--- src/rtl/oam_dma_controller.sv ---
// Game Boy OAM DMA engine (FF46) and CPU/memory bus arbiter.
// Optional macro HRAM_PASSTHRU_EN lets CPU HRAM accesses (FF80h-FFFEh) pre-empt the DMA for one cycle each.
module oam_dma_controller #(
    parameter int RD_LAT  = 1,
    parameter int DMA_LEN = 160
) (
    input  logic        clock,
    input  logic        reset,
    input  logic [15:0] cpu_addr,
    input  logic        cpu_wren,
    input  logic [7:0]  cpu_wdata,
    output logic [7:0]  cpu_rdata,
    output logic [15:0] mem_addr,
    output logic        mem_wren,
    output logic [7:0]  mem_wdata,
    input  logic [7:0]  mem_rdata,
    output logic        dma_active,
    output logic        dma_done
);

    typedef enum logic [2:0] {S_IDLE, S_START, S_RD, S_WAIT, S_WR} state_t;

    state_t      r_state;
    logic [7:0]  r_src_hi;
    logic [7:0]  r_index;
    logic [1:0]  r_wait_cnt;
    logic        r_dma_active;
    logic        r_dma_done;
    logic [7:0]  r_hold;
    logic        r_hold_valid;
    logic        r_pipe_mem [RD_LAT];
    logic [7:0]  r_pipe_val [RD_LAT];

    logic        w_ff46_hit;
    logic        w_ff46_wr;
    logic        w_hram_grab;
    logic        w_last;
    logic [7:0]  w_eff_src;
    logic        w_sel_mem;
    logic [7:0]  w_sel_val;

    assign w_ff46_hit = (cpu_addr == 16'hFF46);
    assign w_ff46_wr  = w_ff46_hit && cpu_wren;
    assign w_last     = (r_index == 8'(DMA_LEN - 1));
    // Sources in E0h-FFh page range fold back onto C0h-DFh (echo RAM).
    assign w_eff_src  = (r_src_hi >= 8'hE0) ? (r_src_hi - 8'h20) : r_src_hi;

`ifdef HRAM_PASSTHRU_EN
    assign w_hram_grab = r_dma_active && (cpu_addr >= 16'hFF80) && (cpu_addr <= 16'hFFFE);
`else
    assign w_hram_grab = 1'b0;
`endif

    always_comb begin
        mem_addr  = cpu_addr;
        mem_wren  = 1'b0;
        mem_wdata = cpu_wdata;
        if (w_hram_grab) begin
            mem_wren = cpu_wren;
        end else begin
            case (r_state)
                S_IDLE:       mem_wren = cpu_wren && !w_ff46_hit;
                S_RD, S_WAIT: mem_addr = {w_eff_src, r_index};
                S_WR: begin
                    mem_addr  = 16'hFE00 + {8'h00, r_index};
                    mem_wren  = 1'b1;
                    mem_wdata = r_hold_valid ? r_hold : mem_rdata;
                end
                default: ;
            endcase
        end
    end

    always_ff @(posedge clock or posedge reset) begin
        if (reset) begin
            r_state      <= S_IDLE;
            r_src_hi     <= 8'h00;
            r_index      <= 8'h00;
            r_wait_cnt   <= 2'd0;
            r_dma_active <= 1'b0;
            r_dma_done   <= 1'b0;
            r_hold       <= 8'h00;
            r_hold_valid <= 1'b0;
        end else begin
            r_dma_done <= 1'b0;
            if (w_ff46_wr) begin
                r_src_hi     <= cpu_wdata;
                r_state      <= S_START;
                r_dma_active <= 1'b1;
                r_index      <= 8'h00;
                r_hold_valid <= 1'b0;
            end else if (w_hram_grab) begin
                // A stalled WR keeps the byte already on mem_rdata; a stalled WAIT reissues its read.
                if (r_state == S_WR && !r_hold_valid) begin
                    r_hold       <= mem_rdata;
                    r_hold_valid <= 1'b1;
                end
                if (r_state == S_WAIT) r_state <= S_RD;
            end else begin
                case (r_state)
                    S_START: begin
                        r_index <= 8'h00;
                        r_state <= S_RD;
                    end
                    S_RD: begin
                        r_wait_cnt <= 2'd0;
                        r_state    <= (RD_LAT > 1) ? S_WAIT : S_WR;
                    end
                    S_WAIT: begin
                        r_wait_cnt <= r_wait_cnt + 2'd1;
                        if (r_wait_cnt == 2'(RD_LAT - 2)) r_state <= S_WR;
                    end
                    S_WR: begin
                        r_hold_valid <= 1'b0;
                        if (w_last) begin
                            r_state      <= S_IDLE;
                            r_dma_active <= 1'b0;
                            r_dma_done   <= 1'b1;
                        end else begin
                            r_index <= r_index + 8'd1;
                            r_state <= S_RD;
                        end
                    end
                    default: ;
                endcase
            end
        end
    end

    // Read-source select travels alongside the memory latency so cpu_rdata lines up with mem_rdata.
    assign w_sel_mem = !w_ff46_hit && (!r_dma_active || w_hram_grab);
    assign w_sel_val = w_ff46_hit ? r_src_hi : 8'hFF;

    always_ff @(posedge clock or posedge reset) begin
        if (reset) begin
            for (int i = 0; i < RD_LAT; i++) begin
                r_pipe_mem[i] <= 1'b0;
                r_pipe_val[i] <= 8'h00;
            end
        end else begin
            r_pipe_mem[0] <= w_sel_mem;
            r_pipe_val[0] <= w_sel_val;
            for (int i = 1; i < RD_LAT; i++) begin
                r_pipe_mem[i] <= r_pipe_mem[i-1];
                r_pipe_val[i] <= r_pipe_val[i-1];
            end
        end
    end

    assign cpu_rdata  = r_pipe_mem[RD_LAT-1] ? mem_rdata : r_pipe_val[RD_LAT-1];
    assign dma_active = r_dma_active;
    assign dma_done   = r_dma_done;

endmodule
--- config.mk ---
export PLATFORM = asap7
export DESIGN_NAME = oam_dma_controller
export DESIGN_NICKNAME = d
export VERILOG_FILES = /design/src/rtl/oam_dma_controller.sv
export SDC_FILE = /design/constraint.sdc
export NUM_CORES = 1
export LEC_CHECK = 0
export BUFFER_PORTS_ARGS = -buffer_cell BUFx2_ASAP7_75t_R
export CORE_MARGIN = 1
export CORE_UTILIZATION = 53
export CORNER = TC
export CTS_CLUSTER_DIAMETER = 20
export CTS_CLUSTER_SIZE = 25
export DETAILED_ROUTE_END_ITERATION = 10
export PLACE_DENSITY_LB_ADDON = 0.3
export SYNTH_ARGS = -nofsm -noshare
export SYNTH_HDL_FRONTEND = slang
export SYNTH_SLANG_ARGS = --single-unit
export TNS_END_PERCENT = 100
--- constraint.sdc ---
# times in ps, capacitances in fF
create_clock -name clock -period 365 [get_ports clock]
set_input_delay 0 -clock clock [delete_from_list [all_inputs] [get_ports clock]]
set_output_delay 0 -clock clock [all_outputs]
set_load 2 [all_outputs]
==> results.cfg, run 1 <==
[yosys]
synthCells = 246
synthDistinctLibCells = 21
asyncSetResetFlopFracSynth_pct = 100
synth_comb_area_leader = simple AND/OR/NAND/NOR gates
seq_area_frac_synth_pct = 39.7
synth-compound-area-share_pct = 24.3
yosysWarningCount = 1
synth-seq-cells = 32
synthFlopType = DFFASRHQNx1
post_synth_fa_ha_maj_area_fraction_pct = 0
synth_xor_xnor_area_share_pct = 0
mappedNetlistArea_um2 = 30.6
synth_area_per_cell_um2 = 0.124
synth_simple_gate_area_share_pct = 27.6

[sta]
setup_total_negative_slack_ps = 0
final_setup_violations = 0
maxSlewHeadroom_pct = 44.9
slew_viol_final = 0
worst-slew-pin-transition_ps = 176
final_period_minus_worst_setup_slack_ps = 337
hold_viol_final = 0
grt_setup_unrepaired = no
max_freq_ghz = 2.97
timing.clock.skew_ps = 4.14
min_period_over_period_pct = 92.4

[clock_network]
tritoncts.num_buffers = 5
post_cts_resize_count = 0
cts.sinks = 32
clk-insertion-delay-late_ps = 51
clock_path_buffers = 2
tritoncts = done
cts_max_level = 2
cts_setup_buffers = 0
cts.clk_slew.worst_paths_ps = 29
clock_tree.root_cell = BUFx2

[drt]
drt_iter0_drc = 29
drt-total-wl_um = 696
routed-via-count = 2610
drt-vias-per-instance = 6.14
detailedRoute.firstPassIterationCount = 4
wl_per_cell_um = 1.64
route.antenna.remaining_nets = 0
drcViolationCount = 0

[worst_hold_path]
hold_path_depth = 4
hp-start = cpu_wdata[7]
timing.hold.worst_endpoint = r_src_hi[7]
hp-class = in -> reg

[finish]
num-nets-final = 405
antenna-diode-count = 0
drive_above_1_share_pct = 38.3
area.growth.synth_to_final_pct = 32.7

[place]
dpl.hpwl_um = 523
io_buffers = 69
gp_congestion = 0.559

[critical_path]
cp-start-kind = flip-flop
worstSetupStartpoint = r_state[0]
rr_worst_depth = 5
critical_path.reg2reg.startpoint = r_index[3]
timing.setup.critical_path_class = reg -> out
worstPathMaxFanout = 17
regToRegSetupSlack_ps = 48
r2r_end = r_index[7]
cp_data_arrival_time_ps = 337
worst_setup_ep_type = primary output
crit_required_ps = 365

[die]
floorplan.initialDensity_pct = 55.5
floorplan.rows = 27
floorplan.die.width_um = 9.60
die_height_um = 9.60
top_level_ports = 70
core-area_um2 = 55.1
die_area_um2 = 92.1

[run_status]
outcome = finished clean

[global_route]
grt_pass1_wl_um = 1130
grt.overflow.total = 0
grt_max_degree = 29
global_route.usage.total_pct = 9.74
first_global_vias = 2535

[power_and_ir_drop]
powerDensity_nw_per_um2 = 4480
total_chip_power_uw = 182
irDropWorstVdd_v = 0.00146
p_leak_nw = 35.0

[job]
max_cap_violations = 0
-- worst max-delay path, cell delays in order (launching register included) --
cell and delay [ps]:
DFFASRHQNx1 86, NAND2x1 36, NOR2x1 32, BUFx3 49, OA21x2 34, AO21x1 24, BUFx2 23
-- timing repair --
| action | CTS | global route |
|---|---|---|
| endpoints found under the setup margin | 0 | 0 |
| endpoints found under the hold margin | 50 | 1 |
| hold buffers | 23 | 1 |
-- cells in the final DEF, fill, tap and decap left out --
cell type,Yosys,final
NOR2x1,15,15
AND5x1,1,1
DFFASRHQNx1,32,32
TIEHIx1,1,32
INVx3,0,1
NAND2x1,38,38
AND3x1,5,5
OA21x2,17,17
AOI21x1,9,9
AO21x1,29,29
BUFx3,1,7
BUFx8,0,2
OAI21x1,13,13
AND2x2,11,11
OA211x2,5,5
AND4x1,6,6
OR2x2,1,1
BUFx2,12,98
OR4x1,8,8
INVx1,33,33
OR5x1,2,2
OR3x1,6,6
-- per-stage QoR --
stage	utilization, %	setup WS [ps]	area, µm²	std cells	hold slack [ps]
2_1_floorplan	-	65.4	31.9	277	10.7
3_3_place_gp	69.0	57.1	38.0	393	7.48
3_5_place_dp	69.0	50.5	38.0	393	7.32
4_1_cts	73.5	28.6	40.5	424	1.38
5_1_grt	73.6	16.6	40.6	425	1.12
6_report	73.6	27.9	40.6	425	3.32
-- state kept, by name, indices dropped and copies added (netlist names) --
| register | cells |
|---|---|
| r_src_hi | 8 |
| r_state | 3 |
| r_pipe_val | 8 |
| r_pipe_mem | 1 |
| r_wait_cnt | 2 |
| dma_done | 1 |
| r_index | 8 |
| dma_active | 1 |
-- worst max-delay path by stage --
stage	cells past startpoint	to
after floorplan	6	r_index[7]
after global placement	5	r_index[7]
after detailed placement	5	r_index[6]
after CTS	6	mem_addr[14]
after global routing	6	mem_addr[14]
final	6	mem_addr[14]
-- routing by layer --
layer  global-route usage [%]  up-vias  routed length, µm
M1                          -     1031                  -
M2                       18.4     1360                203
M3                       21.8      175                372
M4                       3.74       44                 85
M5                       3.38        0                 34
M6                          0        0                  0
M7                          0        -                  0
-- cell families after synthesis --
group,after synthesis
DFF,32
other,1
and+or+nand+nor,93
buffers and inverters,47
AOI/OAI and AO/OA,73
-- cell usage after synthesis (8+ instances only) --
cell / count / area share (%)
OR4x1: 8 / 2.7
AOI21x1: 9 / 3.4
OAI21x1: 13 / 5.0
INVx1: 33 / 4.7
NAND2x1: 38 / 11
NOR2x1: 15 / 4.3
AND2x2: 11 / 3.1
OA21x2: 17 / 5.7
BUFx2: 12 / 2.9
AO21x1: 29 / 8.3
DFFASRHQNx1: 32 / 40
-- power breakdown --
part / internal (mW) / leakage [nW] / switching (mW)
clock network: 0.0333 / 0.895 / 0.0352
registers: 0.0808 / 6.17 / 0.0000715
logic: 0.0162 / 27.9 / 0.0161
-- area by class of cell --
class / instances / area (µm²)
clock buffers: 7 / 0.714
inverters: 33 / 1.44
fillers: 305 / 14.5
repair buffers: 100 / 7.39
flip-flops and latches: 32 / 12.1
tie cells: 32 / 1.40
clock inverters: 1 / 0.0729
multi-input cells: 166 / 15.8
well taps: 54 / 1.57
Power figures use the tool's default switching activity.
==> run 2: changes to the inputs <==
--- a/config.mk
+++ b/config.mk
@@ -12,6 +12,7 @@
 export CTS_CLUSTER_DIAMETER = 20
 export CTS_CLUSTER_SIZE = 25
 export DETAILED_ROUTE_END_ITERATION = 10
+export GPL_TIMING_DRIVEN = 0
 export PLACE_DENSITY_LB_ADDON = 0.3
 export SYNTH_ARGS = -nofsm -noshare
 export SYNTH_HDL_FRONTEND = slang
==> results.cfg, run 2 (same netlist as run 1, synthesis figures left out) <==
[clock_network]
clock_path_buffers = 2
clk-insertion-delay-late_ps = 51
tritoncts = done
post_cts_resize_count = 0
clock_tree.root_cell = BUFx2
cts.sinks = 32
tritoncts.num_buffers = 5
cts_max_level = 2
cts.clk_slew.worst_paths_ps = 33

[die]
core-area_um2 = 55.1
floorplan.initialDensity_pct = 55.5
floorplan.rows = 27
die_area_um2 = 92.1
die_height_um = 9.60
top_level_ports = 70
floorplan.die.width_um = 9.60

[finish]
most_frequent_standard_cell_in_the_layout_excluding_fill_and_tap_cells = BUFx2
antenna-diode-count = 0
num-nets-final = 407
layoutNonFillerInstCount = 427
area.growth.synth_to_final_pct = 33.7
register_area_um2 = 12.1
fin_util_pct = 74.2
biggestRegsByFlops = r_index (8), r_pipe_val (8), r_src_hi (8)
multi_input_area_um2 = 15.8
drive_above_1_share_pct = 38.6
final_cell_mix = BUFx2 (104), NAND2x1 (38), INVx1 (33)
layout.filler_cells = 294

[critical_path]
timing.setup.critical_path_class = reg -> out
critical-path-top-cell-by-count = BUFx2
path_cells = BUFx2 > NAND2x1 > OR2x2 > BUFx2 > AND2x2 > NOR2x1 > AO21x1 > BUFx2
critical-path-slowest-cell = DFFASRHQNx1
worst_setup_ep_type = primary output
cp_slowest_stage_delay_ps = 60
worstPathMaxFanout = 16
cp-start-kind = flip-flop
cp_data_arrival_time_ps = 344
crit_required_ps = 365

[drt]
detailedRoute.firstPassIterationCount = 3
drt-vias-per-instance = 6.30
wl_per_cell_um = 1.70
route.antenna.remaining_nets = 0
drt-total-wl_um = 726
routed-via-count = 2692
drt_iter0_drc = 62
m4_wire_length_um = 76
m3_length_um = 376
route.layer.m2.wl_um = 234
drcViolationCount = 0

[place]
detailedPlace.worstSlack_ps = 46.8
placed_cells_incl_taps = 400
gp_congestion = 0.528
dpl.hpwl_um = 553
io_buffers = 69

[global_route]
grt_max_degree = 33
global_route.usage.total_pct = 9.95
grt.overflow.total = 0
grt_pass1_wl_um = 1150
first_global_vias = 2486

[power_and_ir_drop]
powerDensity_nw_per_um2 = 4760
p_leak_nw = 35.8
total_chip_power_uw = 195
irDropWorstVdd_v = 0.00127

[run_status]
outcome = finished clean

[sta]
setup_total_negative_slack_ps = 0
grt_setup_unrepaired = no
final_period_minus_worst_setup_slack_ps = 344
slew_viol_final = 0
min_period_over_period_pct = 94.2
worst-slew-pin-transition_ps = 274
max_freq_ghz = 2.91
final_setup_violations = 0
timing.clock.skew_ps = 4.41
worst_slack_ps = 21.3
hold_viol_final = 0
maxSlewHeadroom_pct = 14.3

[worst_hold_path]
hp-class = in -> reg

[job]
max_cap_violations = 0
==> run 2: cell types whose count changed in the layout (fill, tap and decap cells not counted), sizes merged <==
cell / change
INV: -1
BUF: +3
==> run 2: metrics by stage <==
stage | cell area [µm²] | hold slack, ps
detailed placement | 38.5 | 28.8
floorplan | 31.9 | 10.7
CTS | 40.9 | 1.53
finish | 40.9 | 0.507
global route | 40.9 | 0.261
global placement | 38.5 | 28.7
==> run 2: final timing paths <==
check / startpoint / end / slack (ps) / cells past startpoint
worst max-delay path: r_state[1] / mem_addr[3] / 21 / 8
min in group asynchronous: reset / dma_done / 12 / 2
worst min register to register: dma_active / dma_active / 56 / 1
max in group asynchronous: reset / r_index[7] / 306 / 2
worst min-delay path: cpu_wdata[4] / r_src_hi[4] / 0.5 / 4
worst max register to register: r_index[1] / r_index[7] / 48 / 6
==> run 2: timing repair <==
item / 4_1_cts / 5_1_grt
cloned: 0 / 0
hold buffers: 18 / 1
endpoints found under the hold margin: 18 / 1
setup endpoints to repair: 2 / 3
setup buffers: 1 / 0
==> run 2: power breakdown <==
group	total [mW]	internal, mW	switching [mW]
clock	0.0823	0.0459	0.0365
sequential	0.0810	0.0809	0.0000807
combinational	0.0314	0.0154	0.0160
total	0.195	0.142	0.0525
==> run 2: routing by layer <==
layer  share of wire [%]  global-route usage [%]
M2                    32                    20.1
M6                     0                       0
M3                    52                    21.4
M4                    10                    3.24
M7                     0                       0
M5                   5.4                    3.57
==> run 2: area by class of cell <==
type	count	area share (%)
tie cells	32	3.42
flip-flops and latches	32	29.7
well taps	54	3.85
repair buffers	89	15.9
plain buffers	13	2.53
clock buffers	8	2.32
multi-input cells	166	38.8
inverters	33	3.53
==> run 2: worst max-delay path: cells and delay by family (launching register included) <==
family / cells / cell delay, ps
buffers and inverters: 3 / 81
DFF: 1 / 60
AOI/OAI and AO/OA: 1 / 25
and+or+nand+nor: 4 / 122
==> run 3: changes to the inputs <==
--- a/config.mk
+++ b/config.mk
@@ -14,6 +14,7 @@
 export DETAILED_ROUTE_END_ITERATION = 10
 export GPL_TIMING_DRIVEN = 0
 export PLACE_DENSITY_LB_ADDON = 0.3
+export REMOVE_ABC_BUFFERS = 1
 export SYNTH_ARGS = -nofsm -noshare
 export SYNTH_HDL_FRONTEND = slang
 export SYNTH_SLANG_ARGS = --single-unit
==> results.cfg, run 3 (same netlist as run 1, synthesis figures left out) <==
[run_status]
outcome = finished clean

[finish]
antenna-diode-count = 0
most_frequent_standard_cell_in_the_layout_excluding_fill_and_tap_cells = BUFx2
drive_above_1_share_pct = 36.8
num-nets-final = 395
register_area_um2 = 12.1
layout.filler_cells = 310
final_cell_mix = BUFx2 (95), NAND2x1 (37), INVx1 (33)
fin_util_pct = 72.2
biggestRegsByFlops = r_index (8), r_pipe_val (8), r_src_hi (8)
area.growth.synth_to_final_pct = 30.2
layoutNonFillerInstCount = 415
multi_input_area_um2 = 15.9

[clock_network]
clock_tree.root_cell = BUFx2
tritoncts.num_buffers = 5
clock_path_buffers = 2
cts_max_level = 2
tritoncts = done
cts.sinks = 32
cts.clk_slew.worst_paths_ps = 32
cts_setup_buffers = 0
clk-insertion-delay-late_ps = 51

[sta]
hold_viol_final = 0
timing.clock.skew_ps = 4.73
slew_viol_final = 0
grt_setup_unrepaired = yes
final_setup_violations = 0
worst-slew-pin-transition_ps = 285
final_period_minus_worst_setup_slack_ps = 361
min_period_over_period_pct = 98.9
max_freq_ghz = 2.77
maxSlewHeadroom_pct = 10.8
worst_slack_ps = 4.06

[critical_path]
cp_data_arrival_time_ps = 361
critical_path.reg2reg.startpoint = r_state[2]
worstSetupStartpoint = r_state[2]
worstPathMaxFanout = 21
cp-start-kind = flip-flop
timing.setup.critical_path_class = reg -> out
worst_setup_ep_type = primary output
crit_required_ps = 365

[drt]
drcViolationCount = 0
route.antenna.remaining_nets = 0
m3_length_um = 352
route.layer.m2.wl_um = 231
detailedRoute.firstPassIterationCount = 3
routed-via-count = 2629
m4_wire_length_um = 77
drt-vias-per-instance = 6.33
drt_iter0_drc = 24
drt-total-wl_um = 705
wl_per_cell_um = 1.70

[place]
placed_cells_incl_taps = 386
detailedPlace.worstSlack_ps = 25.5
dpl.hpwl_um = 504
io_buffers = 69
gp_congestion = 0.523

[global_route]
grt_pass1_wl_um = 1080
grt.overflow.total = 0
grt_max_degree = 33
global_route.usage.total_pct = 9.43
first_global_vias = 2429

[die]
core-area_um2 = 55.1
top_level_ports = 70
die_area_um2 = 92.1
floorplan.rows = 27
floorplan.die.width_um = 9.60
die_height_um = 9.60
floorplan.initialDensity_pct = 55.5

[job]
max_cap_violations = 0

[power_and_ir_drop]
powerDensity_nw_per_um2 = 4590
total_chip_power_uw = 183
irDropWorstVdd_v = 0.00197
p_leak_nw = 33.5

[worst_hold_path]
hp-class = in -> reg
hp-start = cpu_wdata[5]
run 3: metal layers:
metal  up-vias  part of all wire [%]  global-route usage [%]
M2        1411                    33                    19.2
M4          44                    11                    3.10
M7           -                     0                       0
M1        1011                     -                       -
M5           0                   6.1                    4.38
M6           0                     0                       0
M3         163                    50                    19.5
run 3: worst paths after layout:
check                                      to  slack, ps  cells after the start
worst max-delay path             mem_addr[14]          4                      4
worst min-delay path              r_src_hi[5]          2                      4
worst max register to register     r_index[3]         19                      4
worst min register to register  r_pipe_val[4]         55                      1
max in group asynchronous         r_src_hi[0]        301                      2
min in group asynchronous            dma_done         13                      2
run 3: layout make-up:
class                   count  area share [%]
multi-input cells         166            40.0
tie cells                  32            3.52
clock buffers               7            1.79
well taps                  54            3.96
repair buffers             90            16.5
clock inverters             1           0.183
inverters                  33            3.63
flip-flops and latches     32            30.5
run 3: stage by stage:
step / setup TNS, ps / hold slack, ps / instance area, µm²
3_3_place_gp: 0 / 29.0 / 37.4
5_1_grt: -117 / 0.152 / 39.8
4_1_cts: 0 / 0.356 / 39.6
6_report: 0 / 2.01 / 39.8
2_1_floorplan: 0 / 10.7 / 30.8
3_5_place_dp: 0 / 29.0 / 37.4
run 3: report_power, final:
part	internal (mW)	leakage [nW]	total [mW]	switching, mW
combinational	0.0157	26.4	0.0316	0.0159
clock	0.0333	0.895	0.0702	0.0368
sequential	0.0809	6.17	0.0810	0.0000972
run 3: what timing repair did:
action	4_1_cts	5_1_grt
pin swaps	0	0
endpoints found under the hold margin	18	3
gates resized for setup	1	0
cloned	0	0
setup endpoints to repair	4	18
hold buffers	18	3
run 3: critical path, cell delays in order, from the launching register on:
cell	delay, ps
DFFASRHQNx1	104
NOR2x1	105
OA21x2	53
AO21x1	24
BUFx2	22
